### config.mk
export PLATFORM = asap7
export DESIGN_NAME = if_fetch_stage_flat
export DESIGN_NICKNAME = d
export VERILOG_FILES = /design/src/rtl/if_fetch_stage_pkg.sv /design/src/rtl/if_fetch_stage_if.sv /design/src/rtl/if_fetch_stage_if_id_reg.sv /design/src/rtl/if_fetch_stage.sv /design/src/flat_wrapper.sv
export SDC_FILE = /design/constraint.sdc
export NUM_CORES = 1
export LEC_CHECK = 0
export BUFFER_PORTS_ARGS = -buffer_cell BUFx2_ASAP7_75t_R
export CAP_MARGIN = 0
export CORE_MARGIN = 1
export CORE_UTILIZATION = 50
export CORNER = TC
export CTS_BUF_LIST = BUFx2_ASAP7_75t_R BUFx4_ASAP7_75t_R BUFx8_ASAP7_75t_R
export DETAILED_ROUTE_END_ITERATION = 6
export PLACE_DENSITY_LB_ADDON = 0.15
export SLEW_MARGIN = 0
export SYNTH_ARGS = -nofsm -noshare
export SYNTH_HDL_FRONTEND = slang
export SYNTH_SLANG_ARGS = --single-unit
### constraint.sdc
# times in ps, capacitances in fF
create_clock -name clk_i -period 800 [get_ports clk_i]
set_input_delay 80 -clock clk_i [delete_from_list [all_inputs] [get_ports clk_i]]
set_output_delay 80 -clock clk_i [all_outputs]
set_load 2 [all_outputs]
### src/rtl/if_fetch_stage_pkg.sv
// Shared pipeline definitions for the IF stage: reset/bubble constants, FSM state encoding
// and the IF/ID register bundle.
package if_fetch_stage_pkg;

  localparam logic [31:0] DefaultResetPc  = 32'h0000_3000;
  localparam logic [31:0] DefaultNopInstr = 32'h0000_0000;

  typedef enum logic {
    StFetch = 1'b0,
    StHeld  = 1'b1
  } fetch_state_e;

  typedef struct packed {
    logic [31:0] instr;
    logic [31:0] pc4;
    logic        valid;
    logic        adel;
  } ifid_t;

endpackage

### src/rtl/if_fetch_stage_if.sv
// Signal bundle around the IF stage: hazard stall, ID redirect, instruction-memory handshake
// and the IF/ID outputs.
//   master : the fetch stage (drives imem_req/imem_addr and ifid_*)
//   slave  : the surroundings (hazard unit, ID stage, instruction memory)
// IF_ALIGN_CHECK_EN adds ifid_adel (address-error flag alongside the IF/ID entry).
interface if_fetch_stage_if;
  logic        stall;
  logic        redir_valid;
  logic [31:0] redir_target;
  logic        imem_req;
  logic [31:0] imem_addr;
  logic        imem_valid;
  logic [31:0] imem_rdata;
  logic [31:0] ifid_instr;
  logic [31:0] ifid_pc4;
  logic        ifid_valid;
`ifdef IF_ALIGN_CHECK_EN
  logic        ifid_adel;
`endif

  modport master (
    input  stall, redir_valid, redir_target, imem_valid, imem_rdata,
`ifdef IF_ALIGN_CHECK_EN
    output ifid_adel,
`endif
    output imem_req, imem_addr, ifid_instr, ifid_pc4, ifid_valid
  );

  modport slave (
    output stall, redir_valid, redir_target, imem_valid, imem_rdata,
`ifdef IF_ALIGN_CHECK_EN
    input  ifid_adel,
`endif
    input  imem_req, imem_addr, ifid_instr, ifid_pc4, ifid_valid
  );
endinterface

### src/rtl/if_fetch_stage_if_id_reg.sv
// IF/ID pipeline register (the if_id_reg block of the fetch stage).
//   clk_i, rst_ni : clock, asynchronous active-low reset
//   load_i        : capture ifid_i
//   bubble_i      : replace the entry with NOP_INSTR, valid=0, adel=0; pc4 is kept
//   ifid_i/ifid_o : register input / contents
// With neither load_i nor bubble_i the register holds.
module if_fetch_stage_if_id_reg
  import if_fetch_stage_pkg::*;
#(
  parameter logic [31:0] RESET_PC  = DefaultResetPc,
  parameter logic [31:0] NOP_INSTR = DefaultNopInstr
) (
  input  logic  clk_i,
  input  logic  rst_ni,
  input  logic  load_i,
  input  logic  bubble_i,
  input  ifid_t ifid_i,
  output ifid_t ifid_o
);

  ifid_t ifid_q;

  always_ff @(posedge clk_i or negedge rst_ni) begin
    if (!rst_ni) begin
      ifid_q <= '{instr: NOP_INSTR, pc4: RESET_PC, valid: 1'b0, adel: 1'b0};
    end else if (load_i) begin
      ifid_q <= ifid_i;
    end else if (bubble_i) begin
      ifid_q.instr <= NOP_INSTR;
      ifid_q.valid <= 1'b0;
      ifid_q.adel  <= 1'b0;
    end
  end

  assign ifid_o = ifid_q;

endmodule

### src/rtl/if_fetch_stage.sv
// IF stage of the 5-stage MIPS pipeline: PC register, next-PC select, instruction-memory
// fetch handshake and the IF/ID register. Delay-slot architecture: a redirect never flushes,
// it only replaces the PC that follows the delay slot.
//   clk_i, rst_ni : clock, asynchronous active-low reset
//   bus_io        : if_fetch_stage_if.master (stall, redirect, imem handshake, IF/ID outputs)
// Optional macro IF_ALIGN_CHECK_EN: a misaligned next PC is loaded but not fetched; a NOP
// entry flagged with ifid_adel is delivered and the stage halts until reset. Without it the
// two low bits of the next PC are forced to zero.
module if_fetch_stage
  import if_fetch_stage_pkg::*;
#(
  parameter logic [31:0] RESET_PC  = DefaultResetPc,
  parameter logic [31:0] NOP_INSTR = DefaultNopInstr
) (
  input  logic          clk_i,
  input  logic          rst_ni,
  if_fetch_stage_if.master bus_io
);

  fetch_state_e state_q, state_d;
  logic [31:0]  pc_q, pc_d, pc_plus4, next_pc_raw, next_pc;
  logic [31:0]  pend_target_q, pend_target_d, hold_instr_q, hold_instr_d;
  logic         pend_valid_q, pend_valid_d, req_q, req_d;
  logic         fetch_ack, advance, ifid_load, ifid_bubble;
  ifid_t        ifid_d, ifid_q;
`ifdef IF_ALIGN_CHECK_EN
  logic         misalign_q, misalign_d, halted_q, halted_d;
`endif

  assign pc_plus4    = pc_q + 32'd4;
  assign next_pc_raw = bus_io.redir_valid ? bus_io.redir_target :
                       pend_valid_q       ? pend_target_q       : pc_plus4;
`ifdef IF_ALIGN_CHECK_EN
  assign next_pc = next_pc_raw;
`else
  logic [1:0] unused_next_pc_lo;
  assign next_pc           = {next_pc_raw[31:2], 2'b00};
  assign unused_next_pc_lo = next_pc_raw[1:0];
`endif

  // A response only counts while our request is up; this also drops a response that
  // belongs to a request abandoned by reset.
  assign fetch_ack = req_q & bus_io.imem_valid;

  always_comb begin
    state_d      = state_q;
    hold_instr_d = hold_instr_q;
    advance      = 1'b0;
    ifid_load    = 1'b0;
    ifid_bubble  = 1'b0;
    ifid_d       = '{instr: bus_io.imem_rdata, pc4: pc_plus4, valid: 1'b1, adel: 1'b0};
`ifdef IF_ALIGN_CHECK_EN
    misalign_d   = misalign_q;
    halted_d     = halted_q;
`endif
    unique case (state_q)
      StFetch: begin
`ifdef IF_ALIGN_CHECK_EN
        if (halted_q) begin
          if (!bus_io.stall) ifid_bubble = 1'b1;
        end else if (misalign_q) begin
          if (!bus_io.stall) begin
            ifid_load    = 1'b1;
            ifid_d.instr = NOP_INSTR;
            ifid_d.adel  = 1'b1;
            halted_d     = 1'b1;
          end
        end else
`endif
        if (fetch_ack) begin
          if (!bus_io.stall) begin
            ifid_load = 1'b1;
            advance   = 1'b1;
          end else begin
            hold_instr_d = bus_io.imem_rdata;
            state_d      = StHeld;
          end
        end else if (!bus_io.stall) begin
          ifid_bubble = 1'b1;
        end
      end
      StHeld: begin
        if (!bus_io.stall) begin
          ifid_load    = 1'b1;
          ifid_d.instr = hold_instr_q;
          advance      = 1'b1;
          state_d      = StFetch;
        end
      end
    endcase

`ifdef IF_ALIGN_CHECK_EN
    if (advance && (next_pc[1:0] != 2'b00)) misalign_d = 1'b1;
`endif

    pc_d = advance ? next_pc : pc_q;

    // A redirect seen while the PC cannot move is parked until the next advance.
    pend_valid_d  = pend_valid_q;
    pend_target_d = pend_target_q;
    if (advance) begin
      pend_valid_d = 1'b0;
    end else if (bus_io.redir_valid) begin
      pend_valid_d  = 1'b1;
      pend_target_d = bus_io.redir_target;
    end

    req_d = (state_d == StFetch);
`ifdef IF_ALIGN_CHECK_EN
    if (misalign_d || halted_d) req_d = 1'b0;
`endif
  end

  always_ff @(posedge clk_i or negedge rst_ni) begin
    if (!rst_ni) begin
      state_q       <= StFetch;
      pc_q          <= RESET_PC;
      pend_valid_q  <= 1'b0;
      pend_target_q <= '0;
      hold_instr_q  <= NOP_INSTR;
      req_q         <= 1'b0;
`ifdef IF_ALIGN_CHECK_EN
      misalign_q    <= 1'b0;
      halted_q      <= 1'b0;
`endif
    end else begin
      state_q       <= state_d;
      pc_q          <= pc_d;
      pend_valid_q  <= pend_valid_d;
      pend_target_q <= pend_target_d;
      hold_instr_q  <= hold_instr_d;
      req_q         <= req_d;
`ifdef IF_ALIGN_CHECK_EN
      misalign_q    <= misalign_d;
      halted_q      <= halted_d;
`endif
    end
  end

  if_fetch_stage_if_id_reg #(
    .RESET_PC  (RESET_PC),
    .NOP_INSTR (NOP_INSTR)
  ) u_if_id_reg (
    .clk_i    (clk_i),
    .rst_ni   (rst_ni),
    .load_i   (ifid_load),
    .bubble_i (ifid_bubble),
    .ifid_i   (ifid_d),
    .ifid_o   (ifid_q)
  );

  assign bus_io.imem_req   = req_q;
  assign bus_io.imem_addr  = pc_q;
  assign bus_io.ifid_instr = ifid_q.instr;
  assign bus_io.ifid_pc4   = ifid_q.pc4;
  assign bus_io.ifid_valid = ifid_q.valid;
`ifdef IF_ALIGN_CHECK_EN
  assign bus_io.ifid_adel  = ifid_q.adel;
`else
  logic unused_adel;
  assign unused_adel = ifid_q.adel;
`endif

endmodule

### src/flat_wrapper.sv
// flat-port wrapper written by rule: the top's interface ports become plain ports
module if_fetch_stage_flat import if_fetch_stage_pkg::*;
#(
  parameter logic [31:0] RESET_PC  = DefaultResetPc,
  parameter logic [31:0] NOP_INSTR = DefaultNopInstr
)
  (clk_i, rst_ni, bus_io_stall, bus_io_redir_valid, bus_io_redir_target, bus_io_imem_valid, bus_io_imem_rdata, bus_io_imem_req, bus_io_imem_addr, bus_io_ifid_instr, bus_io_ifid_pc4, bus_io_ifid_valid);
  if_fetch_stage_if bus_io_i ();
  input  logic clk_i;
  input  logic rst_ni;
  input wire logic [$bits(bus_io_i.stall)-1:0] bus_io_stall;
  input wire logic [$bits(bus_io_i.redir_valid)-1:0] bus_io_redir_valid;
  input wire logic [$bits(bus_io_i.redir_target)-1:0] bus_io_redir_target;
  input wire logic [$bits(bus_io_i.imem_valid)-1:0] bus_io_imem_valid;
  input wire logic [$bits(bus_io_i.imem_rdata)-1:0] bus_io_imem_rdata;
  output wire logic [$bits(bus_io_i.imem_req)-1:0] bus_io_imem_req;
  output wire logic [$bits(bus_io_i.imem_addr)-1:0] bus_io_imem_addr;
  output wire logic [$bits(bus_io_i.ifid_instr)-1:0] bus_io_ifid_instr;
  output wire logic [$bits(bus_io_i.ifid_pc4)-1:0] bus_io_ifid_pc4;
  output wire logic [$bits(bus_io_i.ifid_valid)-1:0] bus_io_ifid_valid;
  assign bus_io_i.stall = bus_io_stall;
  assign bus_io_i.redir_valid = bus_io_redir_valid;
  assign bus_io_i.redir_target = bus_io_redir_target;
  assign bus_io_i.imem_valid = bus_io_imem_valid;
  assign bus_io_i.imem_rdata = bus_io_imem_rdata;
  assign bus_io_imem_req = bus_io_i.imem_req;
  assign bus_io_imem_addr = bus_io_i.imem_addr;
  assign bus_io_ifid_instr = bus_io_i.ifid_instr;
  assign bus_io_ifid_pc4 = bus_io_i.ifid_pc4;
  assign bus_io_ifid_valid = bus_io_i.ifid_valid;
  if_fetch_stage #(.RESET_PC(RESET_PC), .NOP_INSTR(NOP_INSTR)) u_core (.clk_i(clk_i), .rst_ni(rst_ni), .bus_io(bus_io_i));
endmodule
### asap7_excerpts/config.mk
# Excerpt of asap7/config.mk
# The design's config.mk overrides what is set with ?=.
export DONT_USE_CELLS          = *x1p*_ASAP7* *xp*_ASAP7*
export DONT_USE_CELLS          += SDF* ICG*
export IO_PLACER_H             ?= M4
export IO_PLACER_V             ?= M5
export MIN_ROUTING_LAYER       ?= M2
export MIN_CLK_ROUTING_LAYER   ?= M4
export MAX_ROUTING_LAYER       ?= M7
### asap7_excerpts/tech.lef
# Excerpt of asap7/lef/asap7_tech_1x_201209.lef
LAYER M1
  TYPE ROUTING ;
  DIRECTION VERTICAL ;
  PITCH 0.036 ;
  WIDTH 0.018 ;
END M1
LAYER M2
  TYPE ROUTING ;
  DIRECTION HORIZONTAL ;
  WIDTH 0.018 ;
  PITCH 0.045 0.036 ;
END M2
LAYER M3
  TYPE ROUTING ;
  DIRECTION VERTICAL ;
  PITCH 0.036 ;
  WIDTH 0.018 ;
END M3
LAYER M4
  TYPE ROUTING ;
  DIRECTION HORIZONTAL ;
  PITCH 0.048 ;
  WIDTH 0.024 ;
END M4
LAYER M5
  TYPE ROUTING ;
  DIRECTION VERTICAL ;
  PITCH 0.048 ;
  WIDTH 0.024 ;
END M5
LAYER M6
  TYPE ROUTING ;
  DIRECTION HORIZONTAL ;
  PITCH 0.064 ;
  WIDTH 0.032 ;
END M6
LAYER M7
  TYPE ROUTING ;
  DIRECTION VERTICAL ;
  PITCH 0.064 ;
  WIDTH 0.032 ;
  TYPE ROUTING ;
  DIRECTION VERTICAL ;
END M7
# Excerpt of asap7/lef/asap7sc7p5t_28_R_1x_220121a.lef
SITE asap7sc7p5t
  CLASS CORE ;
  SIZE 0.054 BY 0.270 ;
END asap7sc7p5t
### asap7_excerpts/setRC.tcl
# Excerpt of asap7/setRC.tcl
# Resistance in kohm and capacitance in fF, per um of wire. Final timing uses extracted values instead.
set_layer_rc -layer M2 -resistance 4.62311E-02 -capacitance 1.84542E-01
set_layer_rc -layer M3 -resistance 3.63251E-02 -capacitance 1.53955E-01
set_layer_rc -layer M4 -resistance 2.03083E-02 -capacitance 1.89434E-01
set_layer_rc -layer M5 -resistance 1.93005E-02 -capacitance 1.71593E-01
set_layer_rc -layer M6 -resistance 1.18619E-02 -capacitance 1.76146E-01
set_layer_rc -layer M7 -resistance 1.25311E-02 -capacitance 1.47030E-01
set_wire_rc -signal -resistance 3.23151E-02 -capacitance 1.73323E-01
set_wire_rc -clock -resistance 5.13971E-02 -capacitance 1.44549E-01
### asap7_excerpts/cells.lib
/* Parts of the Liberty data used for synthesis and timing (excerpt, values as in the source). It
   holds, for a selection of cell families, the type with the most total area after synthesis of the
   first run. It also covers part of the worst setup path after layout of the first run. Some of
   that path's arcs have their delay table, with only the index points near the path's slews and
   loads. Where several tables fit an arc's edges, the slowest sets its delay; tables that set no
   delay on this path are left out. Further tables are examples, with their first few index points
   only. Units and nominal conditions, the same in each file, are given once. Other cells,
   attributes and tables are omitted. */
/* asap7/lib/NLDM/asap7sc7p5t_AO_RVT_TT_nldm_211120.lib.gz */
library (asap7sc7p5t_AO_RVT_TT_nldm_211120) {
  delay_model : table_lookup;
  capacitive_load_unit (1,ff);
  leakage_power_unit : "1pW";
  time_unit : "1ps";
  voltage_unit : "1V";
  nom_temperature : 25;
  nom_voltage : 0.7;
  operating_conditions (PVT_0P7V_25C) {
    process : 1;
    temperature : 25;
    voltage : 0.7;
  }
  cell (AO21x1_ASAP7_75t_R) {
    area : 0.08748;
    leakage_power () {
      value : 121.333;
    }
    pin (Y) {
      direction : output;
      function : "(A1 * A2) + (B)";
      max_capacitance : 46.08;
    }
    pin (A1) {
      direction : input;
      capacitance : 0.556025;
      rise_capacitance : 0.556025;
      fall_capacitance : 0.547479;
    }
    pin (A2) {
      direction : input;
      capacitance : 0.57002;
      rise_capacitance : 0.57002;
      fall_capacitance : 0.56961;
    }
    pin (B) {
      direction : input;
      capacitance : 0.570737;
      rise_capacitance : 0.56451;
      fall_capacitance : 0.570737;
    }
  }
}
/* asap7/lib/NLDM/asap7sc7p5t_OA_RVT_TT_nldm_211120.lib.gz */
library (asap7sc7p5t_OA_RVT_TT_nldm_211120) {
  lu_table_template (delay_template_7x7_x1) {
    variable_1 : input_net_transition;
    variable_2 : total_output_net_capacitance;
  }
  cell (OA211x2_ASAP7_75t_R) {
    area : 0.11664;
    pin (Y) {
      direction : output;
      function : "(A1 * B * C) + (A2 * B * C)";
      max_capacitance : 92.16;
      timing () {
        related_pin : "A1";
        timing_sense : positive_unate;
        timing_type : combinational;
        cell_fall (delay_template_7x7_x1) {
          index_1 ("40, 80, 160");
          index_2 ("1.44, 2.88, 5.76");
          values ( \
            "40.2139, 44.1153, 50.442", \
            "48.3965, 52.5205, 59.0482", \
            "60.8467, 65.2466, 72.212" \
          );
        }
      }
    }
    pin (A1) {
      direction : input;
      capacitance : 0.488092;
      rise_capacitance : 0.483123;
      fall_capacitance : 0.488092;
    }
    pin (A2) {
      direction : input;
      capacitance : 0.516908;
      rise_capacitance : 0.516651;
      fall_capacitance : 0.516908;
    }
    pin (B) {
      direction : input;
      capacitance : 0.393812;
      rise_capacitance : 0.393812;
      fall_capacitance : 0.387549;
    }
    pin (C) {
      direction : input;
      capacitance : 0.404454;
      rise_capacitance : 0.404454;
      fall_capacitance : 0.395856;
    }
  }
  cell (OAI22x1_ASAP7_75t_R) {
    area : 0.1458;
    pin (Y) {
      direction : output;
      function : "(!A1 * !A2) + (!B1 * !B2)";
      max_capacitance : 46.08;
      timing () {
        related_pin : "A2";
        timing_sense : negative_unate;
        timing_type : combinational;
        when : "(!A1 * B1 * !B2)";
        cell_rise (delay_template_7x7_x1) {
          index_1 ("5, 10, 20");
          index_2 ("0.72, 1.44, 2.88");
          values ( \
            "10.2263, 13.2355, 19.0674", \
            "11.6709, 14.6971, 20.5406", \
            "14.684, 17.8365, 23.6511" \
          );
        }
      }
    }
    pin (A1) {
      direction : input;
      capacitance : 1.07027;
      rise_capacitance : 1.05422;
      fall_capacitance : 1.07027;
    }
    pin (A2) {
      direction : input;
      capacitance : 1.2082;
      rise_capacitance : 1.2082;
      fall_capacitance : 1.20629;
    }
    pin (B1) {
      direction : input;
      capacitance : 0.978748;
      rise_capacitance : 0.977069;
      fall_capacitance : 0.978748;
    }
    pin (B2) {
      direction : input;
      capacitance : 1.12179;
      rise_capacitance : 1.12179;
      fall_capacitance : 1.1063;
    }
  }
}
/* asap7/lib/NLDM/asap7sc7p5t_SEQ_RVT_TT_nldm_220123.lib */
library (asap7sc7p5t_SEQ_RVT_TT_nldm_220123) {
  lu_table_template (delay_template_7x7) {
    variable_1 : input_net_transition;
    variable_2 : total_output_net_capacitance;
  }
  power_lut_template (passive_power_template_7x1) {
    variable_1 : input_transition_time;
  }
  cell (DFFASRHQNx1_ASAP7_75t_R) {
    area : 0.37908;
    leakage_power () {
      value : 288.555;
    }
    pin (QN) {
      direction : output;
      function : "IQN";
      max_capacitance : 46.08;
      timing () {
        related_pin : "CLK";
        timing_sense : non_unate;
        timing_type : rising_edge;
        cell_fall (delay_template_7x7) {
          index_1 ("10, 20");
          index_2 ("5.76, 11.52");
          values ( \
            "82.3745, 103.994", \
            "85.7377, 107.359" \
          );
        }
      }
    }
    pin (CLK) {
      direction : input;
      capacitance : 0.462899;
      rise_capacitance : 0.462899;
      fall_capacitance : 0.461096;
      internal_power () {
        when : "(!D * !RESETN * !SETN * !QN)";
        rise_power (passive_power_template_7x1) {
          index_1 ("5, 10");
          values ( \
            "0.267014, 0.264108" \
          );
        }
      }
    }
    pin (D) {
      direction : input;
      capacitance : 0.561679;
      rise_capacitance : 0.561679;
      fall_capacitance : 0.558755;
    }
    pin (RESETN) {
      direction : input;
      capacitance : 0.73979;
      rise_capacitance : 0.73979;
      fall_capacitance : 0.737324;
    }
    pin (SETN) {
      direction : input;
      capacitance : 1.07945;
      rise_capacitance : 1.07724;
      fall_capacitance : 1.07945;
    }
    ff (IQN,IQNN) {
      clear : "!SETN";
      clocked_on : "CLK";
      next_state : "!D";
      preset : "!RESETN";
    }
  }
}
/* asap7/lib/NLDM/asap7sc7p5t_SIMPLE_RVT_TT_nldm_211120.lib.gz */
library (asap7sc7p5t_SIMPLE_RVT_TT_nldm_211120) {
  lu_table_template (delay_template_7x7_x1) {
    variable_1 : input_net_transition;
    variable_2 : total_output_net_capacitance;
  }
  cell (NOR2x1_ASAP7_75t_R) {
    area : 0.08748;
    leakage_power () {
      value : 82.0628;
    }
    pin (Y) {
      direction : output;
      function : "(!A * !B)";
      max_capacitance : 46.08;
    }
    pin (A) {
      direction : input;
      capacitance : 1.00136;
      rise_capacitance : 0.963743;
      fall_capacitance : 1.00136;
    }
    pin (B) {
      direction : input;
      capacitance : 1.01718;
      rise_capacitance : 1.01718;
      fall_capacitance : 1.01471;
    }
  }
  cell (OR3x1_ASAP7_75t_R) {
    area : 0.08748;
    pin (Y) {
      direction : output;
      function : "(A) + (B) + (C)";
      max_capacitance : 46.08;
      timing () {
        related_pin : "B";
        timing_sense : positive_unate;
        timing_type : combinational;
        cell_fall (delay_template_7x7_x1) {
          index_1 ("80, 160");
          index_2 ("2.88, 5.76, 11.52");
          values ( \
            "52.2006, 62.8343, 82.1971", \
            "62.7755, 73.5906, 93.0974" \
          );
        }
      }
    }
    pin (A) {
      direction : input;
      capacitance : 0.591509;
      rise_capacitance : 0.591509;
      fall_capacitance : 0.589412;
    }
    pin (B) {
      direction : input;
      capacitance : 0.553062;
      rise_capacitance : 0.541743;
      fall_capacitance : 0.553062;
    }
    pin (C) {
      direction : input;
      capacitance : 0.553348;
      rise_capacitance : 0.540973;
      fall_capacitance : 0.553348;
    }
  }
  cell (OR4x1_ASAP7_75t_R) {
    area : 0.10206;
    pin (Y) {
      direction : output;
      function : "(A) + (B) + (C) + (D)";
      max_capacitance : 46.08;
      timing () {
        related_pin : "B";
        timing_sense : positive_unate;
        timing_type : combinational;
        cell_fall (delay_template_7x7_x1) {
          index_1 ("40, 80");
          index_2 ("11.52, 23.04");
          values ( \
            "83.5631, 121.275", \
            "91.7006, 129.451" \
          );
        }
      }
    }
    pin (A) {
      direction : input;
      capacitance : 0.596175;
      rise_capacitance : 0.596175;
      fall_capacitance : 0.592498;
    }
    pin (B) {
      direction : input;
      capacitance : 0.551855;
      rise_capacitance : 0.541074;
      fall_capacitance : 0.551855;
    }
    pin (C) {
      direction : input;
      capacitance : 0.547777;
      rise_capacitance : 0.537029;
      fall_capacitance : 0.547777;
    }
    pin (D) {
      direction : input;
      capacitance : 0.567232;
      rise_capacitance : 0.554792;
      fall_capacitance : 0.567232;
    }
  }
}
* After elaboration in Yosys (flattened, before gate mapping)
Index checks and enable logic that the tools add are counted.
Storage, ports and cells: register bits after elaboration 162, bits of input ports 69, output and inout port bits 98
Operators by class: $add $sub $neg 1, muxes and demuxes 18, bitwise logic cells 4, reductions and logical operators 4
Operators by type and width (count):
- 2-to-1 mux 32 bit | 6
- adder 32 x 3 -> 32 bit, second input constant | 1
- 2-to-1 mux 1 bit | 8
- 2-to-1 mux 2 bit | 2
- one-hot mux 1 bit (2 select lines) | 2
- AND reduction 2 bit | 2
- nonzero test 2 bit | 2
- NOT 1 bit | 3
- bitwise AND 1 bit | 1

* Depth between registers and ports, before layout
Gate-level depths: netlist of the first run.
depth in word-level cells 5, depth in mapped cells 9

* Cells and area by module
A second synthesis of the first run with hierarchy kept.
Second synthesis, totals: cell total of the unflattened synthesis 910, area, all modules 129.383 µm²
By module, submodules not included:
- if_fetch_stage | times used 1, cells each 626, area an instance 84.797 µm²
- if_fetch_stage_if_id_reg | times used 1, cells each 284, area an instance 44.586 µm²

* Least setup slack after synthesis of the first run
Ideal clock, no wire load.
kind register -> register, from register u_core.pc_q[3] (netlist: u_core.bus_io.imem_addr[3]), to register, netlist name u_core.u_if_id_reg.ifid_o[28], arrival time 307.5 ps, data required time 773.1 ps, setup slack 465.6 ps, cell stages (with the launch flop) 10, buffers on the path 4, clock period less this slack 334.4 ps, cells stage by stage DFFASRHQNx1 > BUFx6f > OR5x1 > BUFx3 > OR4x1 > BUFx6f > BUFx3 > OA21x2 > OR3x1 > OAI21x1
Between the ends: cells in the longest elaborated chain, start to end 1
Ends and longest elaborated chain:
- start: declaration | RTL line if_fetch_stage.sv:21 | logic [31:0] pc_q, pc_d, pc_plus4, next_pc_raw, next_pc;
- start signal: assignment | RTL line if_fetch_stage.sv:128 | pc_q <= pc_d;
- adder 32 x 3 -> 32 bit | RTL line if_fetch_stage.sv:30 | assign pc_plus4 = pc_q + 32'd4;
No other way between the ends. A chain may end at the register's enable or synchronous reset.

* Worst setup path after layout of the first run
from register u_core.pc_q[2] (netlist: u_core.bus_io.imem_addr[2]), to register u_core.pc_q[21] (netlist: u_core.bus_io.imem_addr[21])
Between the ends: cells in the longest elaborated chain, start to end 3
Ends and longest elaborated chain:
- adder 32 x 3 -> 32 bit | RTL line if_fetch_stage.sv:30
- 2-to-1 mux 32 bit | RTL line if_fetch_stage.sv:32 | pend_valid_q ? pend_target_q : pc_plus4;
- 2-to-1 mux 32 bit | RTL line if_fetch_stage.sv:31 | assign next_pc_raw = bus_io.redir_valid ? bus_io.redir_target :
No other way between the ends.

* Cells and area after synthesis of the first run, for the excerpt's cell types
Instances and area:
- DFFASRHQNx1 | count 158, area 59.895 µm²
- AO21x1 | count 112, area 9.798 µm²
- NOR2x1 | count 102, area 8.923 µm²
- OR3x1 | count 36, area 3.149 µm²
- OA211x2 | count 25, area 2.916 µm²
- OR4x1 | count 17, area 1.735 µm²
- OAI22x1 | count 9, area 1.312 µm²
- other types (26) | count 388, area 34.817 µm²
- total | count 847, area 122.545 µm²

* Cell delays on the worst setup path of the routed design of the first run
With extracted wires. A load is pins plus wire; the timer also models wire resistance, so a delay can differ from the table's value at that load.
Start of the path: kind register -> register, launch clock arrival 79.1 ps
Arcs:
- DFFASRHQNx1 | timing arc CLK to QN, edges rise to fall, wire delay to the input 0.0 ps, slew at the input 18.4 ps, load capacitance 7.37 fF, cell delay 90.8 ps
- OR5x1 | timing arc A to Y, edges fall to fall, wire delay to the input 0.7 ps, slew at the input 69.5 ps, load capacitance 5.78 fF, cell delay 75.0 ps
- OR4x1 | timing arc B to Y, edges fall to fall, wire delay to the input 1.5 ps, slew at the input 53.6 ps, load capacitance 18.27 fF, cell delay 105.3 ps
- OR3x1 | timing arc B to Y, edges fall to fall, wire delay to the input 6.6 ps, slew at the input 142.0 ps, load capacitance 7.60 fF, cell delay 76.3 ps
- OA211x2 | timing arc A1 to Y, edges fall to fall, wire delay to the input 2.6 ps, slew at the input 63.3 ps, load capacitance 1.29 fF, cell delay 44.5 ps
- OAI22x1 | timing arc A2 to Y, edges fall to rise, wire delay to the input 0.1 ps, slew at the input 14.8 ps, load capacitance 0.69 fF, cell delay 13.0 ps
End of the path: arrival time 495.5 ps, data required time 856.1 ps, setup slack 360.6 ps

==> qor.json, run 1 <==
{
  "pwr": {
    "power_leakage_nw": 86.20,
    "design_power_total_uw": 707.5,
    "power_per_cell_area_nw_per_um2": 4874,
    "ir_worst_vdd_mv": 1.494
  },
  "yosys": {
    "async_flop_share_pct": 100.0,
    "yosysSeqAreaShare_pct": 48.88,
    "syn-instance-count": 847,
    "netlist-cell-type-count": 33,
    "synthDominantAreaCellType": "DFFASRHQNx1",
    "post-synth-top-area-fraction_pct": 48.88,
    "mappedNetlistArea_um2": 122.5,
    "postSynth.topFlopCell": "DFFASRHQNx1",
    "post_synth_main_area_contributors": "DFFASRHQNx1 (49%), AO21x1 (8.0%), NOR2x1 (7.3%)",
    "synth.avg_cell_area_um2": 0.1447,
    "synth_most_common_cell": "DFFASRHQNx1",
    "ys_seq_elements": 158,
    "yosys_warnings": 1,
    "commonest_cells_post_synth": "DFFASRHQNx1 (158), AO21x1 (112), INVx1 (108)"
  },
  "placement": {
    "detailedPlacementHpwl_um": 1822,
    "place.port_buffers": 160,
    "gp_congestion": 0.5605
  },
  "cts": {
    "htree_num_levels": 4,
    "post_cts_resized": 0,
    "postCtsHoldBufs": 0,
    "root_buffer": "BUFx4",
    "cts_post_setup_buffers_inserted": 0,
    "ctsLongestPathBuffers": 2,
    "cts.clk_slew.worst_paths_ps": 21,
    "cts_num_sinks": 158,
    "clock_latency_ps": 80,
    "tritoncts": "built",
    "numCtsBuffers": 17
  },
  "drt": {
    "drtAntennaViolNets": 0,
    "route.vias.total": 8940,
    "drt_first_iter_violations": 194,
    "detail_route.drc_violations": 0,
    "drt-vias-per-instance": 7.135,
    "drt-m2-wl_um": 1039,
    "m4WireLength_um": 276,
    "m3_wirelength_um": 1243,
    "wl_per_cell_um": 2.136,
    "detail_route.first_pass.iterations": 4,
    "route.final.wire_length_um": 2677
  },
  "die": {
    "core-area_um2": 240.2,
    "die_height_um": 17.66,
    "die_width_um": 17.66,
    "starting_density_of_the_core_pct": 51.02,
    "placement_rows": 57,
    "dieArea_um2": 311.7,
    "ios": 167
  },
  "critical_path": {
    "crit_fanout": 19,
    "critPathLaunchType": "flip-flop",
    "reg2reg_slack_ps": 361,
    "path_class": "flip-flop to flip-flop",
    "setup_crit_end_kind": "flip-flop",
    "crit_required_ps": 856,
    "critical_path_arrival_ps": 495
  },
  "sta": {
    "setup-tns-final_ps": 0,
    "hold_viol_final": 0,
    "worstMarginPinSlew_ps": 219.6,
    "maxClockFrequency_mhz": 2276,
    "timing.clock.skew_ps": 5.590,
    "timing.slew.headroom_pct": 31.38,
    "final_setup_viols": 0,
    "grt_setup_unrepaired": "no",
    "final_critical_delay_including_setup_and_external_delays_ps": 439.4,
    "final_cycle_share_pct": 54.92,
    "report.final.slew_viol_count": 0
  },
  "min_path": {
    "worstHoldPathType": "primary input to async pin"
  },
  "final_layout": {
    "n_antenna_cell": 0,
    "nFillCells": 1380,
    "synthToLayoutAreaGrowth_pct": 18.44,
    "layout-drive-gt1-share_pct": 25.72,
    "finalNetCount": 1196,
    "sequential_cell_area_um2": 59.89,
    "multiInputGateArea_um2": 52.59
  },
  "global_route": {
    "grt_start_max_net_pins": 104,
    "overflow": 0,
    "wire_length_of_the_first_global_routing_pass_um": 4138,
    "first_global_vias": 8058,
    "global_route.usage.total_pct": 10.50
  },
  "flow_run": {
    "maxCapViolations": 0
  },
  "status": {
    "status": "completed"
  }
}
final cells by class:
cell class | instances | area share [%]
flip-flops and latches | 158 | 41.27
repair buffers | 170 | 8.699
tie cells | 162 | 4.882
well taps | 114 | 2.290
inverters | 108 | 3.255
clock inverters | 14 | 1.376
multi-input cells | 510 | 36.23
clock buffers | 17 | 1.999
through the flow:
stage | instance area (um2) | cells | hold slack [ps] | setup slack (ps) | util, %
finish | 145.1 | 1253 | 10.96 | 360.6 | 60.43
global route | 145.1 | 1253 | 14.06 | 352.4 | 60.43
CTS | 145.1 | 1253 | 17.18 | 367.4 | 60.43
detailed placement | 140.2 | 1222 | 56.93 | 331.2 | 58.39
global placement | 140.2 | 1222 | 56.26 | 337.2 | 58.39
floorplan | 129.5 | 1007 | 53.33 | 465.6 | -
power breakdown:
group	switching, mW	internal (mW)	total [mW]
logic	0.121	0.112	0.234
clock network	0.0961	0.0795	0.176
registers	0.0406	0.258	0.298
total	0.258	0.449	0.707
critical path, stage by stage (launching register included):
cell,delay (ps)
DFFASRHQNx1,91
OR5x1,75
OR4x1,105
OR3x1,76
OA211x2,45
OAI22x1,13
final timing paths:
| check | startpoint | to | cells past startpoint |
|---|---|---|---|
| hold reg to reg | u_core.u_if_id_reg.ifid_o[28]$_DFFE_PN0P_ | u_core.u_if_id_reg.ifid_o[28]$_DFFE_PN0P_ | 1 |
| min in group clk_i | bus_io_redir_target[31] | u_core.pend_target_q[31]$_DFFE_PN0P_ | 2 |
| max in group asynchronous | rst_ni | u_core.hold_instr_q[0]$_DFFE_PN0P_ | 2 |
| setup / recovery | u_core.bus_io.imem_addr[2]$_DFFE_PN0P_ | u_core.bus_io.imem_addr[21]$_DFFE_PN0P_ | 5 |
| setup reg to reg | u_core.bus_io.imem_addr[2]$_DFFE_PN0P_ | u_core.bus_io.imem_addr[21]$_DFFE_PN0P_ | 5 |
| hold / removal | rst_ni | u_core.u_if_id_reg.ifid_o[31]$_DFFE_PN0P_ | 1 |
placed cells by master, fill, tap and decap left out, drive strengths merged, types with 2 or more instances in the layout:
cell type	Yosys	final
INV	108	119
CKINVDC	0	3
OA211	25	25
NOR2	102	102
TIEHI	1	158
OR5	2	2
AOI21	5	5
AOI221	2	2
OR2	6	6
NAND2	11	11
OR4	17	17
AO221	4	4
DFFASRHQN	158	158
NOR3	4	4
BUF	69	187
AND3	17	17
AO31	2	2
OAI22	9	9
AO22	68	68
OR3	36	36
OA21	16	16
OAI21	27	27
AO21	113	113
TIELO	1	4
XNOR2	14	14
AND2	28	28
metal layers:
layer  GRT usage [%]  vias to the layer above  share of wire [%]
M5             3.321                        0                4.4
M1                 -                     3254                  -
M3             19.78                      562                 46
M2             25.95                     5010                 39
M6                 0                        0                  0
M7                 0                        -                  0
M4             2.993                      114                 10
registers in the layout (all words and copies together) (netlist names):
signal	count
u_core.hold_instr_q	32
u_core.bus_io.imem_addr	30
u_core.bus_io.imem_req	1
u_core.pend_valid_q	1
u_core.state_q	1
u_core.pend_target_q	30
u_core.u_if_id_reg.ifid_o	63
logic make-up (layout without fill, tap and decap cells):
group                     count (synthesis)  after routing  share of synthesized area, %
other                                     2            162                       0.07139
buffers and inverters                   177            309                         8.138
DFF                                     158            158                         48.88
xor gates and xnor gates                 14             14                         1.856
and+or+nand+nor                         224            224                         16.49
AOI/OAI and AO/OA                       272            272                         24.57
Note: power is estimated with default switching activity, not from simulation.
==> run 2: changes to the inputs <==
--- a/config.mk
+++ b/config.mk
@@ -5,6 +5,7 @@
 export SDC_FILE = /design/constraint.sdc
 export NUM_CORES = 1
 export LEC_CHECK = 0
+export ABC_AREA = 1
 export BUFFER_PORTS_ARGS = -buffer_cell BUFx2_ASAP7_75t_R
 export CAP_MARGIN = 0
 export CORE_MARGIN = 1
==> constraint.sdc (replaced) <==
# times in ps, capacitances in fF
create_clock -name clk_i -period 360 [get_ports clk_i]
set_input_delay 36 -clock clk_i [delete_from_list [all_inputs] [get_ports clk_i]]
set_output_delay 36 -clock clk_i [all_outputs]
set_load 2 [all_outputs]
==> qor.json, run 2 <==
{
  "die": {
    "dieArea": {"value": 335.4, "unit": "um2", "change": "+7.6%"},
    "ios": {"value": 167, "change": "unchanged"},
    "placement_rows": {"value": 60, "change": "+5.3%"},
    "starting_density_of_the_core": {"value": 50.54, "unit": "%", "change": "-0.49 points"},
    "die_width": {"value": 18.31, "unit": "um", "change": "+3.7%"},
    "core-area": {"value": 263.3, "unit": "um2", "change": "+9.6%"},
    "die_height": {"value": 18.31, "unit": "um", "change": "+3.7%"}
  },
  "final_layout": {
    "n_antenna_cell": {"value": 0, "change": "unchanged"},
    "post-route-util": {"value": 62.31, "unit": "%", "change": "+1.9 points"},
    "finalNetCount": {"value": 1425, "change": "+19%"},
    "final_common_cell": "BUFx2",
    "final_cell_mix": "BUFx2 (257), AO21x1 (184), NOR2x1 (174)",
    "layout-drive-gt1-share": {"value": 30.12, "unit": "%", "change": "+4.4 points"},
    "largest_register_ffs": {"value": 63, "change": "unchanged"},
    "synthToLayoutAreaGrowth_pct": 23.29,
    "nFillCells": {"value": 1496, "change": "+8.4%"}
  },
  "global_route": {
    "grt_start_max_net_pins": {"value": 99, "change": "-4.8%"},
    "first_global_vias": {"value": 8881, "change": "+10%"},
    "overflow": {"value": 0, "change": "unchanged"},
    "global_route.usage.total": {"value": 10.19, "unit": "%", "change": "-0.31 points"},
    "wire_length_of_the_first_global_routing_pass": {"value": 4483, "unit": "um", "change": "+8.3%"}
  },
  "yosys": {
    "async_flop_share": {"value": 100.0, "unit": "%", "change": "unchanged"},
    "post_synth_main_area_contributors": "DFFASRHQNx1 (45%), AO21x1 (12%), NOR2x1 (11%)",
    "synth_most_common_cell": "AO21x1",
    "netlist-cell-type-count": {"value": 34, "change": "+3.0%"},
    "commonest_cells_post_synth": "AO21x1 (184), NOR2x1 (174), DFFASRHQNx1 (158)",
    "mappedNetlistArea": {"value": 133.1, "unit": "um2", "change": "+8.6%"},
    "synth.avg_cell_area": {"value": 0.1380, "unit": "um2", "change": "-4.6%"},
    "synthDominantAreaCellType": "DFFASRHQNx1",
    "post-synth-top-area-fraction": {"value": 45.01, "unit": "%", "change": "-3.9 points"},
    "yosysSeqAreaShare": {"value": 45.01, "unit": "%", "change": "-3.9 points"},
    "ys_seq_elements": {"value": 158, "change": "unchanged"},
    "yosys_warnings": {"value": 1, "change": "unchanged"},
    "postSynth.topFlopCell": "DFFASRHQNx1",
    "syn-instance-count": {"value": 964, "change": "+14%"}
  },
  "critical_path": {
    "crit_required": {"value": 418, "unit": "ps", "change": "-438 ps"},
    "path_class": "flip-flop to flip-flop",
    "cp_slowest_stage_delay": {"value": 84, "unit": "ps", "change": "-21 ps"},
    "setup_crit_end_kind": "flip-flop",
    "worstPathCellList": "NOR2x2 > NAND2x1 > NOR2x1 > NAND2x1 > NOR2x1 > XOR2x2 > OAI21x1 > AOI21x1",
    "critical_path_arrival": {"value": 370, "unit": "ps", "change": "-125 ps"},
    "worst_path_max_delay_cell": "DFFASRHQNx1",
    "reg2reg_slack": {"value": 48, "unit": "ps", "change": "-313 ps"},
    "crit_fanout": {"value": 4, "change": "-15"},
    "critPathLaunchType": "flip-flop"
  },
  "drt": {
    "drt_first_iter_violations": {"value": 217, "change": "+12%"},
    "detail_route.first_pass.iterations": {"value": 4, "change": "unchanged"},
    "drt-vias-per-instance": {"value": 6.591, "change": "-7.6%"},
    "detail_route.drc_violations": {"value": 0, "change": "unchanged"},
    "route.vias.total": {"value": 9807, "change": "+9.7%"},
    "route.final.wire_length": {"value": 2805, "unit": "um", "change": "+4.8%"},
    "drtAntennaViolNets": {"value": 0, "change": "unchanged"},
    "wl_per_cell": {"value": 1.885, "unit": "um", "change": "-12%"}
  },
  "sta": {
    "final_setup_viols": {"value": 0, "change": "unchanged"},
    "setup-tns-final": {"value": 0, "unit": "ps", "change": "unchanged"},
    "timing.clock.skew": {"value": 6.163, "unit": "ps", "change": "+0.5724 ps"},
    "final_critical_delay_including_setup_and_external_delays": {"value": 312.3, "unit": "ps", "change": "-127.1 ps"},
    "final_cycle_share": {"value": 86.75, "unit": "%", "change": "+32 points"},
    "hold_viol_final": {"value": 0, "change": "unchanged"},
    "worstMarginPinSlew": {"value": 185.1, "unit": "ps", "change": "-34.50 ps"},
    "report.final.slew_viol_count": {"value": 0, "change": "unchanged"},
    "timing.slew.headroom": {"value": 42.16, "unit": "%", "change": "+11 points"},
    "grt_setup_unrepaired": "no",
    "maxClockFrequency": {"value": 3202, "unit": "MHz", "change": "+41%"}
  },
  "placement": {
    "gp_congestion": {"value": 0.6039, "change": "+7.7%"},
    "place.port_buffers": {"value": 160, "change": "unchanged"},
    "detailedPlacementHpwl": {"value": 1989, "unit": "um", "change": "+9.2%"}
  },
  "flow_run": {
    "maxCapViolations": {"value": 0, "change": "unchanged"}
  },
  "cts": {
    "cts.clk_slew.worst_paths": {"value": 21, "unit": "ps", "change": "about the same"},
    "clock_latency": {"value": 80, "unit": "ps", "change": "about the same"},
    "cts_num_sinks": {"value": 158, "change": "unchanged"},
    "htree_num_levels": {"value": 4, "change": "unchanged"},
    "numCtsBuffers": {"value": 17, "change": "unchanged"},
    "root_buffer": "BUFx4",
    "tritoncts": "built",
    "ctsLongestPathBuffers": {"value": 2, "change": "unchanged"}
  },
  "pwr": {
    "power_leakage": {"value": 102.7, "unit": "nW", "change": "+19%"},
    "ir_worst_vdd": {"value": 3.971, "unit": "mV", "change": "+170%"},
    "switching_share": {"value": 38.26, "unit": "%", "change": "+1.8 points"},
    "power.combinational.fraction": {"value": 36.4, "unit": "%", "change": "+3.4 points"},
    "power_frac_clock": {"value": 24.3, "unit": "%", "change": "-0.5 points"},
    "design_power_total": {"value": 1.663, "unit": "mW", "change": "+140%"},
    "power_report.internal_total": {"value": 1.027, "unit": "mW", "change": "+130%"},
    "pwr-share-seq": {"value": 39.3, "unit": "%", "change": "-2.9 points"},
    "power_per_cell_area": {"value": 10140, "unit": "nW/um2", "change": "+110%"},
    "p_switching": {"value": 636.3, "unit": "uW", "change": "+150%"}
  },
  "status": {
    "status": "completed"
  },
  "min_path": {
    "worstHoldPathType": "primary input to async pin"
  }
}
==> run 2: per-stage QoR <==
step | hold slack [ps] | worst slack [ps] | cells | area [um2]
3_3_place_gp | 56.08 | 53.25 | 1360 | 151.9
4_1_cts | 0.7926 | 51.15 | 1487 | 164.0
6_report | 5.394 | 47.69 | 1488 | 164.1
2_1_floorplan | 9.332 | 83.27 | 1124 | 140.1
5_1_grt | 1.505 | 33.03 | 1488 | 164.1
3_5_place_dp | 56.92 | 50.51 | 1360 | 151.9
==> run 2: logic make-up (layout without fill, tap and decap cells) <==
family	after synthesis	after routing	share of synthesized area (%)
buf+inv	176	420	7.987
simple gates	281	281	19.47
compound gates	326	326	24.90
other cells	2	162	0.06574
flops	158	158	45.01
xor+xnor	21	21	2.564
==> run 2: worst max-delay path, delay by kind of cell (launching register included) <==
| family | cells | cell delay [ps] |
|---|---|---|
| AND/OR/NAND/NOR | 5 | 135 |
| flip-flops | 1 | 84 |
| AO/OA/AOI/OAI | 2 | 27 |
| XOR/XNOR | 1 | 42 |
==> run 2: worst paths after layout <==
| path | endpoint | depth (start not counted) | from |
|---|---|---|---|
| setup / recovery | u_core.bus_io.imem_addr[30]$_DFFE_PN0P_ | 8 | u_core.bus_io.imem_addr[10]$_DFFE_PN0P_ |
| hold / removal | u_core.bus_io.imem_addr[7]$_DFFE_PN0P_ | 3 | rst_ni |
| setup reg to reg | u_core.bus_io.imem_addr[30]$_DFFE_PN0P_ | 8 | u_core.bus_io.imem_addr[10]$_DFFE_PN0P_ |
| hold reg to reg | u_core.u_if_id_reg.ifid_o[31]$_DFFE_PN0P_ | 1 | u_core.u_if_id_reg.ifid_o[31]$_DFFE_PN0P_ |
| max in group asynchronous | u_core.u_if_id_reg.ifid_o[11]$_DFFE_PN0P_ | 4 | rst_ni |
| min in group clk_i | u_core.pend_target_q[17]$_DFFE_PN0P_ | 4 | bus_io_redir_target[17] |
==> run 2: repair_timing <==
action | CTS | global route
hold buffers | 96 | 1
resized for setup | 0 | 0
hold endpoints to repair | 131 | 1
setup buffers | 0 | 0
==> run 2: power groups by stage <==
stage | registers (mW) | clock network [mW] | logic, mW
after global placement | 0.663 | 0 | 0.585
after detailed placement | 0.665 | 0 | 0.588
after floorplan | 0.652 | 0 | 0.461
after global routing | 0.660 | 0.424 | 0.638
final | 0.653 | 0.404 | 0.606
after CTS | 0.654 | 0.409 | 0.608
==> run 2: metal layers <==
layer	track usage, %	routed length [um]	part of all wire (%)
M7	0	0	0
M2	24.75	1093	39
M6	0	0	0
M4	2.826	260	9.3
M5	2.504	82	2.9
M3	20.11	1369	49
==> run 2: final cells by class <==
class,instances,area [um2],area share [%]
Inverter,110,4.913,2.995
Sequential cell,158,59.89,36.51
Tie cell,162,7.086,4.319
Clock inverter,12,1.910,1.164
Tap cell,120,3.499,2.133
Multi-Input combinational cell,628,62.46,38.07
Timing Repair Buffer,279,21.16,12.89
Clock buffer,19,3.149,1.919
